**config.mk**
```make
export PLATFORM = asap7
export DESIGN_NAME = fp16_fxpn_mul_pipe
export DESIGN_NICKNAME = d
export VERILOG_FILES = /design/src/rtl/fp16_fxpn_mul_pipe.sv
export SDC_FILE = /design/constraint.sdc
export NUM_CORES = 1
export LEC_CHECK = 0
export ABC_AREA = 1
export BUFFER_PORTS_ARGS = -buffer_cell BUFx2_ASAP7_75t_R
export CORE_ASPECT_RATIO = 0.7
export CORE_MARGIN = 1.5
export CORE_UTILIZATION = 55
export CORNER = WC
export CTS_CLUSTER_DIAMETER = 10
export DETAILED_ROUTE_END_ITERATION = 16
export GPL_TIMING_DRIVEN = 0
export PLACE_DENSITY = 0.83
export RECOVER_POWER = 25
export SYNTH_ARGS = -nofsm -noshare
export SYNTH_HDL_FRONTEND = slang
export SYNTH_SLANG_ARGS = --single-unit
export TNS_END_PERCENT = 100
```
**constraint.sdc**
```tcl
# times in ps, capacitances in fF
create_clock -name clk -period 1640 [get_ports clk]
set_input_delay 164 -clock clk [delete_from_list [all_inputs] [get_ports clk]]
set_output_delay 164 -clock clk [all_outputs]
set_load 0.5 [all_outputs]
```
**src/rtl/fp16_fxpn_mul_pipe.sv**
```systemverilog
// fp16_fxpn_mul_pipe
//   Multi-lane pipelined multiplier. Each lane multiplies a binary16 operand
//   by a signed fixed-point operand (value b * 2^-FXP_FRAC). The result is the
//   exact product rounded once to binary16 with round-to-nearest-even.
//   Subnormal inputs are read as zero. Results below 2^-14 flush to signed zero.
//
//   Three stages, all advancing together on adv = ~out_valid | out_ready:
//     S1 unpack / |b| / classify
//     S2 significand multiply / exponent bias
//     S3 normalise / round / pack into the output register
//
//   Ports
//     clk        clock, rising edge
//     reset      synchronous active-high reset
//     in_valid   input beat valid (all lanes)
//     in_ready   beat accepted when in_valid & in_ready
//     a          LANES x fp16, lane i at a[16i +: 16]
//     b          LANES x signed fixed-point, lane i at b[FXP_WIDTH*i +: FXP_WIDTH]
//     out_valid  result beat valid
//     out_ready  beat consumed when out_valid & out_ready
//     result     LANES x fp16, packed like a
//
//   Build option
//     FP16_FXP_MUL_SATURATE_EN  overflow gives +-65504 instead of +-Inf

module fp16_fxpn_mul_pipe #(
  parameter int FXP_WIDTH = 8,
  parameter int FXP_FRAC  = 0,
  parameter int LANES     = 4
) (
  input  logic                       clk,
  input  logic                       reset,
  input  logic                       in_valid,
  output logic                       in_ready,
  input  logic [16*LANES-1:0]        a,
  input  logic [FXP_WIDTH*LANES-1:0] b,
  output logic                       out_valid,
  input  logic                       out_ready,
  output logic [16*LANES-1:0]        result
);

  localparam int PW = 11 + FXP_WIDTH;

  localparam logic [1:0] CLS_NUM  = 2'd0;
  localparam logic [1:0] CLS_ZERO = 2'd1;
  localparam logic [1:0] CLS_INF  = 2'd2;
  localparam logic [1:0] CLS_NAN  = 2'd3;

  logic adv;
  logic s1_valid;
  logic s2_valid;

  assign adv      = ~out_valid | out_ready;
  assign in_ready = adv;

  always_ff @(posedge clk) begin
    if (reset) begin
      s1_valid  <= 1'b0;
      s2_valid  <= 1'b0;
      out_valid <= 1'b0;
    end else if (adv) begin
      s1_valid  <= in_valid;
      s2_valid  <= s1_valid;
      out_valid <= s2_valid;
    end
  end

  for (genvar i = 0; i < LANES; i++) begin : g_lane

    // ---------------- S1: unpack and classify ----------------
    logic [15:0]          av;
    logic [FXP_WIDTH-1:0] bv;
    logic                 a_sign;
    logic [4:0]           a_exp;
    logic [9:0]           a_man;
    logic                 b_sign;
    logic                 b_zero;
    logic [FXP_WIDTH-1:0] b_mag;
    logic [1:0]           cls_d;

    assign av     = a[16*i +: 16];
    assign bv     = b[FXP_WIDTH*i +: FXP_WIDTH];
    assign a_sign = av[15];
    assign a_exp  = av[14:10];
    assign a_man  = av[9:0];
    assign b_sign = bv[FXP_WIDTH-1];
    assign b_zero = ~|bv;
    // Unsigned magnitude keeps -2^(FXP_WIDTH-1) exact.
    assign b_mag  = b_sign ? (~bv + 1'b1) : bv;

    always_comb begin
      cls_d = CLS_NUM;
      if (a_exp == 5'h1f && |a_man)
        cls_d = CLS_NAN;
      else if (a_exp == 5'h1f)
        cls_d = b_zero ? CLS_NAN : CLS_INF;
      else if (a_exp == 5'h00 || b_zero)
        cls_d = CLS_ZERO;
    end

    logic                 s1_sign;
    logic [4:0]           s1_exp;
    logic [10:0]          s1_ma;
    logic [FXP_WIDTH-1:0] s1_mb;
    logic [1:0]           s1_cls;

    always_ff @(posedge clk) begin
      if (adv && in_valid) begin
        s1_sign <= a_sign ^ b_sign;
        s1_exp  <= a_exp;
        s1_ma   <= {1'b1, a_man};
        s1_mb   <= b_mag;
        s1_cls  <= cls_d;
      end
    end

    // ---------------- S2: multiply and exponent bias ----------------
    logic              s2_sign;
    logic signed [7:0] s2_exp;
    logic [PW-1:0]     s2_prod;
    logic [1:0]        s2_cls;

    always_ff @(posedge clk) begin
      if (adv && s1_valid) begin
        s2_sign <= s1_sign;
        s2_exp  <= {3'b000, s1_exp} - 8'(FXP_FRAC);
        s2_prod <= PW'(s1_ma) * PW'(s1_mb);
        s2_cls  <= s1_cls;
      end
    end

    // ---------------- S3: normalise, round, pack ----------------
    int          lead;
    int          e_res;
    logic [PW-1:0] norm;
    logic [10:0] sig;
    logic        guard;
    logic        sticky;
    logic        rnd;
    logic [11:0] sum;
    logic [9:0]  frac;
    logic [15:0] ovf_val;
    logic [15:0] res_d;
    logic [15:0] res_q;

`ifdef FP16_FXP_MUL_SATURATE_EN
    assign ovf_val = {s2_sign, 15'h7BFF};
`else
    assign ovf_val = {s2_sign, 15'h7C00};
`endif

    always_comb begin
      lead = 0;
      for (int k = 0; k < PW; k++)
        if (s2_prod[k]) lead = k;
      // Leading one moved to the MSB; the 11 bits below it form the
      // significand, then guard, then everything else ORs into sticky.
      norm   = s2_prod << (PW - 1 - lead);
      sig    = norm[PW-1 -: 11];
      guard  = norm[PW-12];
      sticky = |norm[PW-13:0];
      rnd    = guard & (sticky | sig[0]);
      sum    = {1'b0, sig} + {11'd0, rnd};
      // Carry-out means the significand rounded up to 2.0: shift and bump.
      frac   = sum[11] ? sum[10:1] : sum[9:0];
      e_res  = int'(s2_exp) + lead - 10 + int'(sum[11]);

      res_d = {s2_sign, 15'd0};
      case (s2_cls)
        CLS_NAN:  res_d = 16'h7E00;
        CLS_INF:  res_d = {s2_sign, 15'h7C00};
        CLS_ZERO: res_d = {s2_sign, 15'd0};
        default: begin
          if (e_res > 30)
            res_d = ovf_val;
          else if (e_res < 1)
            res_d = {s2_sign, 15'd0};
          else
            res_d = {s2_sign, e_res[4:0], frac};
        end
      endcase
    end

    always_ff @(posedge clk) begin
      if (reset)
        res_q <= 16'd0;
      else if (adv && s2_valid)
        res_q <= res_d;
    end

    assign result[16*i +: 16] = res_q;
  end

endmodule

```
Yosys cells after proc, flatten, opt, wreduce, memory -nomap -nowiden
Cells that the tools add are included.
{"block": "totals", "output_inout_bits": 66, "register_bits": 279, "in_bits": 100}
{"block": "classes", "n_eq_ne": 16, "n_mul": 4, "n_reduce_logical": 31, "n_bitwise": 18, "add_sub_neg": 24, "mux": 104, "magnitude_cmp": 8, "shifts": 4}
{"op": "2-to-1 mux 32 bit", "count": 68}
{"op": "one-hot mux 16 bit (3 select lines)", "count": 4}
{"op": "adder 32 x 2 -> 32 bit", "count": 4}
{"op": "adder 6 x 32 -> 32 bit", "count": 4}
{"op": "> comparator 32 x 6 -> 1 bit (second input constant)", "count": 4}
{"op": "less-than comparator 32 x 2 -> 1 bit (second input constant)", "count": 4}
{"op": "left shift 19 x 32 -> 19 bit", "count": 4}
{"op": "subtractor 32 x 5 -> 32 bit (second input constant)", "count": 4}
{"op": "subtractor 6 x 32 -> 32 bit (first input constant)", "count": 4}
{"op": "2-to-1 mux 15 bit", "count": 8}
{"op": "multiplier 11 x 8 -> 19 bit", "count": 4}
{"op": "adder 11 x 1 -> 12 bit", "count": 4}
{"op": "2-to-1 mux 10 bit", "count": 4}
{"op": "OR reduction 10 bit", "count": 4}
{"op": "adder 8 x 1 -> 8 bit (second input constant)", "count": 4}
{"op": "inverter 8 bit", "count": 4}
{"op": "OR reduction 8 bit", "count": 4}
{"op": "2-to-1 mux 7 bit", "count": 4}
{"op": "OR reduction 7 bit", "count": 4}
{"op": "== test 5 bit (second input constant)", "count": 4}
{"op": "logical NOT 5 bit", "count": 4}
{"op": "== test 2 bit (second input constant)", "count": 8}
{"op": "2-to-1 mux 1 bit", "count": 12}
{"op": "== test 2 x 1 -> 1 bit (second input constant)", "count": 4}
{"op": "other kinds (8)", "count": 33}

Logic depth before layout (Yosys ltp)
Gate-level depths: netlist of the first run.
{"block": "depth", "ltp_word": 29, "depth_mapped": 34, "depth_no_buf": 32}

Least setup slack after synthesis of the first run
OpenSTA, ideal clock, no wires.
{"block": "synth_timing", "kind": "reg2reg", "startpoint": "register g_lane[2].s1_mb[4]", "endpoint": "register g_lane[2].s2_prod[16]", "slack_ps": 424.2, "required_time_ps": 1611.1, "arrival_ps": 1187.0, "path_buffers": 1, "path_stages_with_launch": 28, "setup_time_ps": 28.9, "cell_sequence": "DFFHQNx1 BUFx2 NOR2x1 FAx1 INVx1 FAx1 XOR2x2 FAx1 INVx1 FAx1 FAx1 INVx1 FAx1 INVx1 FAx1 INVx1 FAx1 AOI21x1 OA21x2 FAx1 INVx1 FAx1 OR2x2 AND2x2 MAJx2 OR3x1 AND3x1 AO21x1"}
{"block": "synth_between", "elab_chain_cells": 1}
{"element": "start, declared", "line": "104", "text": "logic [FXP_WIDTH-1:0] s1_mb;"}
{"element": "start signal, assigned", "line": "112", "text": "s1_mb <= b_mag;"}
{"element": "multiplier 11 x 8 -> 19 bit", "line": "127", "text": "s2_prod <= PW'(s1_ma) * PW'(s1_mb);"}
{"element": "end signal, assigned", "line": "127"}
{"element": "end, declared", "line": "120", "text": "logic [PW-1:0] s2_prod;"}
No other way between the ends.
A chain may end at the register's enable or synchronous reset.

Final worst setup path of the first run
Same ends and word-level chain as after synthesis.

==> key figures, run 1 <==
Clock network
  – Post-CTS setup buffers: 0
  – CTS root buf: BUFx8
  – CTS tree: built
  – CTS resizes: 0
  – H-tree Lvls: 1
  – Total CTS buffers: 19
  – CTS sink count: 279
  – Hold_buf cts: 0
  – Worst-case clock buffer depth: 3
  – Worst skew pair latency: between 100 and 150 ps
  – Worst-path clk slew: between 20 and 25 ps

Detailed routing
  – Initial DRC count: between 600 and 700
  – First drt pass iteration count: 4
  – Routed WL: 9.31 mm
  – M4 routed WL: ~1.6 mm
  – Top layer in use: M6
  – Wirelength per Cell: between 2 and 2.5 µm
  – Via density: about 7.3
  – DRT antenna net count: 0
  – Vias: 30900
  – M3 wire len: 3.84 mm
  – DRT M2 WL: 3.67 mm
  – # DRC: 0

Setup path
  – Most frequent CP cell: FAx1
  – WP data arrival: approximately 1500 ps
  – Worst setup path category: reg -> reg
  – CP max stage cell: DFFHQNx1
  – Reg2Reg Setup Slack: 288 ps
  – Worst Path Required: approximately 1700 ps
  – R2r worst-path depth: 28
  – CP max stage delay: between 100 and 150 ps
  – RR Endpoint: g_lane[2].s2_prod[16]
  – Critical path peak fanout: 10
  – RR Startpoint: g_lane[2].s1_mb[4]
  – Startpoint Class: register
  – CP Capture Type: register

Timing
  – Clk_skew: 15.4 ps
  – Setup violations, final: 0
  – Sum Neg Setup Slack: 0 ps
  – Final period util: 82.5%
  – Worst hold slack: 63.5 ps
  – RSZ-0062 raised after global routing: false
  – Slew Limit Headroom: about a third
  – Final min period: about 1400 ps
  – Max Slew Vio Count: 0
  – Fmax: 0.739 GHz
  – Final setup margin: 288 ps
  – Worst-Margin Slew: 210 ps
  – Fin. Hold Viols: 0

Final layout
  – Share of cells above drive strength 1: 21.5%
  – Final core utilization: approximately three fifths
  – Area added between synthesis and finish: 6.38%
  – Antenna cell count: 0
  – Nets: ~4400
  – Filler cells: 3901
  – Commonest non-fill, non-tap cells in the layout: INVx1 (669), NOR2x1 (652), NAND2x1 (414)
  – Commonest non-fill, non-tap cell in the layout: INVx1

Power
  – Leakage: 4860 nW
  – Maximum VDD drop: ~0.0018 V
  – Pwr/cell area: about 3800 mW/mm²
  – Total power: roughly 0.0017 W

GRT
  – Wire length of the first global-routing pass: 14.4 mm
  – Vias in the first global route: around 27000
  – Largest net degree at the start of global routing: 24
  – Gr ovfl total: 0
  – Gr usage total: 11.6%

Hold path
  – Hold Crit Start: a[36]
  – Worst min-delay path class: in -> reg
  – Worst Hold Path EP: g_lane[2].s1_ma[4]
  – Hold path cells: 2

Floorplanning
  – Rows: 85
  – Die height: 26.3 µm
  – I/O pins: 166
  – Core area: between 700 and 800 µm²
  – Die Footprint: 951 µm²
  – Starting Density: 55.8%
  – Die Wd: roughly 36 µm

Place
  – HPWL after DPL: 7.87 mm
  – Routability congestion estimate from global placement: 0.600
  – Pre-CTS setup slack: between 300 and 400 ps
  – Number of port buffers: between 150 and 200

Yosys
  – Synth warn: 1
  – Main flop type after synthesis: DFFHQNx1
  – Seq/Total Area, Yosys: between 10% and 20%
  – Post-synthesis register bit count: 279
  – Post-synth cell types: 42
  – Syn avg cell area: 0.111 µm²
  – Post-Synthesis Cells: 3840
  – Post-Syn Nets: ~4200
  – Synth Cell Area: 425 µm²
  – Ys async rst share: 0%

Run status
  – Status: finished, final reports clean

Run
  – Max-cap violations: 0
## how the worst max path moves through the flow
stage / startpoint / to / slack, ps / cells past startpoint
floorplan: g_lane[2].s1_mb[4] / g_lane[2].s2_prod[16] / 424 / 27
global placement: g_lane[2].s1_mb[4] / g_lane[2].s2_prod[16] / 337 / 27
detailed placement: g_lane[2].s1_mb[4] / g_lane[2].s2_prod[16] / 317 / 27
CTS: g_lane[2].s1_mb[4] / g_lane[2].s2_prod[16] / 306 / 27
global route: g_lane[2].s1_mb[4] / g_lane[2].s2_prod[16] / 248 / 28
finish: g_lane[2].s1_mb[4] / g_lane[2].s2_prod[16] / 288 / 28
## layout make-up
type / instances / area (µm²) / area share, %
clock buffers: 24 / 6.79 / 1.50
well taps: 213 / 6.21 / 1.37
flip-flops and latches: 279 / 81.4 / 18.0
repair buffers: 163 / 11.9 / 2.63
multi-input cells: 2683 / 298 / 65.9
plain buffers: 196 / 15.5 / 3.42
clock inverters: 8 / 2.22 / 0.490
inverters: 682 / 30.1 / 6.65
## where the power goes
part / switching [W] / leakage (nW) / internal [W]
Clock: 0.0000636 / 164 / 0.0000717
Sequential: 0.0000342 / 807 / 0.000215
Combinational: 0.000799 / 3890 / 0.000538
Total: 0.000897 / 4860 / 0.000825
## flip-flops by register name (all words and copies together), names as in the netlist
| signal | cells |
|---|---|
| g_lane.s2_prod | 76 |
| g_lane.res_q | 64 |
| g_lane.s1_ma | 40 |
| g_lane.s1_mb | 32 |
| g_lane.s1_exp | 20 |
| g_lane.s2_exp | 20 |
| g_lane.s1_cls | 8 |
| g_lane.s2_cls | 8 |
| g_lane.s1_sign | 4 |
| g_lane.s2_sign | 4 |
| out_valid | 1 |
| s1_valid | 1 |
| s2_valid | 1 |
## cell families after synthesis
kind of cell / after synthesis / synth area share [%]
compound gates: 775 / 19.5
xor+xnor: 209 / 7.89
fa+ha+maj: 242 / 11.5
buf+inv: 878 / 10.7
flops: 279 / 19.1
simple gates: 1457 / 31.3
## critical path, delay by kind of cell, from the launching register on
family / cells / cell delay, ps
DFF: 1 / 101
AOI/OAI and AO/OA: 4 / 166
buffers and inverters: 9 / 337
adders and majority gates: 10 / 515
and+or+nand+nor: 5 / 199
## routing by layer
metal  GRT usage (%)  vias up
M7                 0        -
M4              4.58      168
M3              19.6     2295
M5              1.54        8
M1                 -    11700
M2              31.5    16700
M6                 0        0
## Yosys cell counts, drive strengths merged, types with 8 or more instances
library cell	count	area share [%]
FA	235	11
OR2	30	0.62
BUF	196	3.6
XNOR2	23	0.87
OAI21	158	4.3
NOR2	659	14
XOR2	186	7.0
AOI22	13	0.45
AO32	14	0.38
OR3	40	0.82
NAND3	41	1.6
AO21	321	6.6
AND3	73	1.5
INV	682	7.1
NAND2	421	8.8
OAI22	13	0.45
AOI21	180	4.9
OA211	8	0.22
OA21	38	0.91
AOI221	12	0.58
OR4	9	0.22
AO22	11	0.34
DFFHQN	279	19
AND2	155	3.2
NOR3	15	0.57
## metrics by stage
| stage | cells | instance area [µm²] |
|---|---|---|
| 2_1_floorplan | 3840 | 425 |
| 3_3_place_gp | 4216 | 443 |
| 3_5_place_dp | 4216 | 443 |
| 4_1_cts | 4248 | 452 |
| 5_1_grt | 4248 | 452 |
| 6_report | 4248 | 452 |
No activity file was read; power rests on OpenSTA's default activity.
==> run 2, diff against run 1 <==
Clock period 1640 ps to 1315 ps, I/O delays scaled along.
==> key figures, run 2 (synthesis results as in run 1) <==
Setup path
  – CP delay by family, top: adder cells
  – CP max stage cell: DFFHQNx1
  – Critical path peak fanout: 6 (-4)
  – CP Capture Type: register
  – Startpoint Class: register
  – CP max stage delay: 82 ps (-19 ps)
  – Worst Path Required: 1418 ps (-325 ps)
  – Worst setup path category: reg -> reg
  – Most frequent CP cell: FAx1
  – Crit path buffers/inverters: 8 (-1)
  – WP data arrival: 1384 ps (-71 ps)

Final layout
  – Area added between synthesis and finish: 7.09%
  – Largest register FFs: 76 (unchanged)
  – Filler cells: 3871 (-0.77%)
  – Nets: 4391 (+0.73%)
  – Top reg by flops: g_lane.s2_prod
  – Commonest non-fill, non-tap cells in the layout: INVx1 (669), NOR2x1 (651), NAND2x1 (414)
  – Post-route cell area: 455 µm² (+0.67%)
  – Share of cells above drive strength 1: 22.2% (+0.67 points)
  – Antenna cell count: 0 (unchanged)
  – Biggest regs: g_lane.s2_prod: 76 flops, g_lane.res_q: 64 flops, g_lane.s1_ma: 40 flops
  – Commonest non-fill, non-tap cell in the layout: INVx1

Floorplanning
  – Die Footprint: 951 µm² (unchanged)
  – Starting Density: 55.8% (unchanged)
  – Die Wd: 36.2 µm (unchanged)
  – Die height: 26.3 µm (unchanged)
  – I/O pins: 166 (unchanged)
  – Rows: 85 (unchanged)
  – Core area: 762 µm² (unchanged)

Timing
  – Final period util: 97.4% (+15 points)
  – Worst-Margin Slew: 210 ps (+0.363 ps)
  – Fin. Hold Viols: 0 (unchanged)
  – Max Slew Vio Count: 0 (unchanged)
  – Slew Limit Headroom: 34.4% (-0.11 points)
  – Fmax: 0.781 GHz (+5.6%)
  – Clk_skew: 14.7 ps (-0.689 ps)
  – Worst hold slack: 31.2 ps (-32.3 ps)
  – Final setup margin: 34.5 ps (-253 ps)
  – Setup violations, final: 0 (unchanged)
  – Final min period: 1281 ps (-71.9 ps)

Clock network
  – CTS tree: built
  – H-tree Lvls: 1 (unchanged)
  – Hold_buf cts: 0 (unchanged)
  – CTS root buf: BUFx8
  – CTS sink count: 279 (unchanged)
  – Total CTS buffers: 19 (unchanged)
  – Worst skew pair latency: 134 ps (about the same)
  – Worst-case clock buffer depth: 3 (unchanged)
  – Worst-path clk slew: 25 ps (about the same)

Power
  – NetSw: 0.00112 W (+25%)
  – Combinational Power Share: 77.8% (about the same)
  – Maximum VDD drop: 0.00243 V (+34%)
  – Sw frac: 51.8% (-0.12 points)
  – Clock power frac: 7.8% (about the same)
  – Leakage: 4910 nW (+1.0%)
  – Pwr/cell area: 4750 mW/mm² (+25%)
  – Sequential power share: 14.4% (about the same)
  – Internal power: 0.00104 W (+26%)

Run status
  – Status: finished, final reports clean

GRT
  – Gr usage total: 11.6% (unchanged)
  – Vias in the first global route: 27200 (-0.0037%)
  – Largest net degree at the start of global routing: 24 (unchanged)
  – Gr ovfl total: 0 (unchanged)
  – Wire length of the first global-routing pass: 14.4 mm (unchanged)

Detailed routing
  – Initial DRC count: 663 (-3.4%)
  – Wirelength per Cell: 2.19 µm (-0.16%)
  – DRT antenna net count: 0 (unchanged)
  – M4 routed WL: 1.60 mm (+0.13%)
  – Via density: 7.26 (about the same)
  – Routed WL: 9.36 mm (+0.59%)
  – DRT M2 WL: 3.68 mm (+0.19%)
  – M3 wire len: 3.88 mm (+1.1%)
  – # DRC: 0 (unchanged)
  – First drt pass iteration count: 5 (+1)
  – Vias: 31100 (+0.69%)

Place
  – Pre-CTS setup slack: -7.70 ps (-325 ps)
  – Routability congestion estimate from global placement: 0.600 (unchanged)
  – HPWL after DPL: 7.87 mm (unchanged)
  – Number of port buffers: 163 (unchanged)
  – Placed Area: 443 µm² (unchanged)

Run
  – Max-cap violations: 0 (unchanged)

Hold path
  – Worst min-delay path class: in -> reg
==> run 2: path summary, 6_finish.rpt <==
check,from,endpoint,slack (ps),depth (start not counted)
setup / recovery,g_lane[2].s1_ma[1],g_lane[2].s2_prod[16],34,29
hold / removal,a[36],g_lane[2].s1_ma[4],31,2
hold reg to reg,g_lane[0].s1_cls[1],g_lane[0].s2_cls[1],74,1
setup reg to reg,g_lane[2].s1_ma[1],g_lane[2].s2_prod[16],34,29
==> run 2: power by group through the flow <==
stage	clock network (W)	registers, W	logic [W]
finish	0.000168	0.000312	0.00168
CTS	0.000169	0.000311	0.00167
global placement	0	0.000317	0.00164
floorplan	0	0.000309	0.00149
global route	0.000176	0.000314	0.00177
detailed placement	0	0.000317	0.00166
==> run 2: what timing repair did <==
| action | CTS | global route |
|---|---|---|
| resized for setup | 3 | 26 |
| pin swaps | 2 | 24 |
| endpoints found under the setup margin | 1 | 13 |
| setup buffers | 1 | 32 |
==> run 2: area by class of cell <==
class | instances | area [µm²] | share of cell area [%]
timing repair buffer | 196 | 14.4 | 3.16
multi-input combinational | 2683 | 298 | 65.5
tap | 213 | 6.21 | 1.36
clock inverter | 8 | 2.22 | 0.487
sequential | 279 | 81.4 | 17.9
clock buffer | 24 | 6.79 | 1.49
buffer | 195 | 15.9 | 3.50
inverter | 682 | 30.1 | 6.61
==> run 2: worst register-to-register path: cells and delay by family, from the launching register on <==
kind,cells,stage delay (ps)
fa+ha+maj,11,516
buf+inv,8,258
simple gates,6,214
compound gates,3,107
flops,1,82
xor+xnor,1,72
==> run 2: metrics by stage <==
| stage | power [W] | setup TNS [ps] | instances | utilization [%] |
|---|---|---|---|---|
| detailed placement | 0.00198 | -7.70 | 4216 | 58.1 |
| finish | 0.00216 | 0 | 4280 | 59.7 |
| CTS | 0.00215 | 0 | 4249 | 59.3 |
| global route | 0.00226 | -17.6 | 4280 | 59.7 |
| global placement | 0.00196 | 0 | 4216 | 58.1 |
| floorplan | 0.00180 | 0 | 3840 | - |
==> run 2: routing by layer <==
layer	vias to the layer above	track usage, %	share of wire, %
M1	11700	-	-
M2	16800	31.5	39
M3	2365	19.6	41
M4	171	4.60	17
M5	14	1.54	2.1
M6	0	0	0.053
M7	-	0	0
==> run 3, diff against run 2 <==
Settings changed: PLACE_DENSITY 0.83 to 0.82.
==> key figures, run 3 (synthesis results as in run 1) <==
Run status
  – Status: finished, final reports clean

Final layout
  – Area added between synthesis and finish: 6.73%
  – Biggest regs: g_lane.s2_prod: 76 flops, g_lane.res_q: 64 flops, g_lane.s1_ma: 40 flops
  – Footprint of the multi-input gates: 298 µm² (about the same)
  – FF/Latch Area: 81.4 µm² (unchanged)
  – Largest register FFs: 76 (unchanged)
  – Antenna cell count: 0 (unchanged)
  – Nets: 4373 (-0.41%)
  – Filler cells: 3991 (+3.1%)
  – Share of cells above drive strength 1: 21.8% (-0.38 points)
  – Commonest non-fill, non-tap cells in the layout: INVx1 (669), NOR2x1 (652), NAND2x1 (414)
  – Commonest non-fill, non-tap cell in the layout: INVx1
  – Top reg by flops: g_lane.s2_prod
  – Layout Cells excl Fill: 4263 (-0.40%)

Setup path
  – Crit path launch: g_lane[2].s1_ma[2]
  – RR Startpoint: g_lane[2].s1_ma[2]
  – Reg2Reg Setup Slack: 28 ps (-6 ps)
  – CP max stage delay: 77 ps (-5 ps)
  – R2r worst-path depth: 30 (+3.4%)
  – Most frequent CP cell: FAx1
  – Worst Path Required: 1426 ps (+8 ps)
  – CP Capture Point: g_lane[2].s2_prod[16]
  – WP data arrival: 1397 ps (+14 ps)
  – Startpoint Class: register
  – Critical path peak fanout: 9 (+3)
  – RR Endpoint: g_lane[2].s2_prod[16]
  – Worst setup path category: reg -> reg
  – CP Capture Type: register
  – CP max stage cell: FAx1

Timing
  – Clk_skew: 13.8 ps (-0.942 ps)
  – Worst-Margin Slew: 209 ps (-0.568 ps)
  – Slew Limit Headroom: 34.6% (+0.18 points)
  – Final setup margin: 28.2 ps (-6.27 ps)
  – RSZ-0062 raised after global routing: true
  – Final period util: 97.9% (+0.48 points)
  – Fmax: 0.777 GHz (-0.49%)
  – Fin. Hold Viols: 0 (unchanged)
  – Max Slew Vio Count: 0 (unchanged)
  – Setup violations, final: 0 (unchanged)
  – Final min period: 1287 ps (+6.27 ps)

GRT
  – Gr usage total: 11.5% (-0.089 points)
  – Vias in the first global route: 26800 (-1.6%)
  – Largest net degree at the start of global routing: 24 (unchanged)
  – Gr ovfl total: 0 (unchanged)
  – Wire length of the first global-routing pass: 14.3 mm (-0.74%)

Hold path
  – Worst min-delay path class: in -> reg

Clock network
  – H-tree Lvls: 1 (unchanged)
  – Total CTS buffers: 19 (unchanged)
  – Worst-case clock buffer depth: 3 (unchanged)
  – Hold_buf cts: 0 (unchanged)
  – CTS root buf: BUFx8
  – Worst-path clk slew: 24 ps (about the same)
  – CTS sink count: 279 (unchanged)
  – Worst skew pair latency: 132 ps (-2 ps)
  – CTS tree: built

Detailed routing
  – First drt pass iteration count: 4 (-1)
  – Routed WL: 9.26 mm (-1.1%)
  – M3 wire len: 3.79 mm (-2.4%)
  – Top layer in use: M6
  – DRT M2 WL: 3.76 mm (+2.1%)
  – DRT antenna net count: 0 (unchanged)
  – Vias: 31200 (+0.37%)
  – Wirelength per Cell: 2.17 µm (-0.73%)
  – Initial DRC count: 688 (+3.8%)
  – M4 routed WL: 1.54 mm (-3.4%)
  – # DRC: 0 (unchanged)
  – Via density: 7.32 (+0.77%)

Floorplanning
  – Die Wd: 36.2 µm (unchanged)
  – I/O pins: 166 (unchanged)
  – Rows: 85 (unchanged)
  – Die height: 26.3 µm (unchanged)
  – Die Footprint: 951 µm² (unchanged)
  – Starting Density: 55.8% (unchanged)
  – Core area: 762 µm² (unchanged)

Place
  – HPWL after DPL: 7.86 mm (-0.12%)
  – Post-Place Cells: 4216 (unchanged)
  – Pre-CTS setup slack: 0.727 ps (+8.43 ps)
  – Number of port buffers: 163 (unchanged)
  – Routability congestion estimate from global placement: 0.606 (+1.0%)

Power
  – Pwr/cell area: 4770 mW/mm² (+0.34%)
  – Maximum VDD drop: 0.00246 V (+0.90%)
  – Leakage: 4900 nW (-0.22%)

Run
  – Max-cap violations: 0 (unchanged)
run 3: changes by cell type in the layout (fill, tap and decap cells not counted), moves of 2 or more:
cell / delta
CKINVDCx5p33: -4
BUFx3: +6
INVx6: +2
CKINVDCx8: +3
BUFx2: -19
BUFx10: +2
BUFx6f: -5
run 3: what timing repair did:
item	CTS	global route
setup buffers	0	14
resized for setup	1	16
cloned	0	0
pin swaps	0	13
hold endpoints to repair	0	0
endpoints found under the setup margin	1	15
run 3: per-stage QoR:
step                cell area [µm²]  total power, W  hold slack [ps]  utilization (%)  setup TNS (ps)
finish                          454         0.00216             33.7             59.5               0
global route                    454         0.00226             26.3             59.5           -16.8
CTS                             452         0.00215             28.9             59.3               0
detailed placement              443         0.00198             80.7             58.1               0
global placement                443         0.00196             80.9             58.1               0
floorplan                       425         0.00180             77.2                -               0
run 3: worst max-delay path, delay by kind of cell (launching register included):
family                     cells  cell delay, ps
buffers and inverters         10             346
adders and majority gates     10             470
AOI/OAI and AO/OA              4             137
and+or+nand+nor                5             187
xor gates and xnor gates       1              48
DFF                            1              74
run 3: layout make-up:
cell class              instances  share of cell area [%]
clock buffers                  26                    1.66
repair buffers                177                    2.86
clock inverters                 7                   0.357
flip-flops and latches        279                    17.9
inverters                     682                    6.63
plain buffers                 196                    3.47
multi-input cells            2683                    65.7
well taps                     213                    1.37
run 3: layer usage:
metal / vias up / global-route usage, %
M7: - / 0
M6: 0 / 0
M5: 10 / 1.22
M4: 175 / 4.19
M3: 2424 / 19.1
M2: 16900 / 32.3
M1: 11700 / -
run 3: worst min path at each step:
| stage | end | start | slack, ps | depth (start not counted) |
|---|---|---|---|---|
| finish | g_lane[3].s1_ma[2] | a[50] | 34 | 2 |
| global route | g_lane[0].s1_ma[0] | a[0] | 26 | 2 |
| CTS | g_lane[3].s1_ma[2] | a[50] | 29 | 2 |
| detailed placement | g_lane[3].s2_exp[0] | g_lane[3].s1_exp[0] | 81 | 1 |
| global placement | g_lane[0].s2_cls[1] | g_lane[0].s1_cls[1] | 81 | 1 |
| floorplan | g_lane[0].s2_sign | g_lane[0].s1_sign | 77 | 1 |
run 3: report_power, final:
| part | internal (W) | leakage [nW] | switching [W] | total, W |
|---|---|---|---|---|
| Sequential | 0.000268 | 807 | 0.0000432 | 0.000312 |
| Clock | 0.0000989 | 179 | 0.0000782 | 0.000177 |
| Combinational | 0.000675 | 3920 | 0.000996 | 0.00167 |
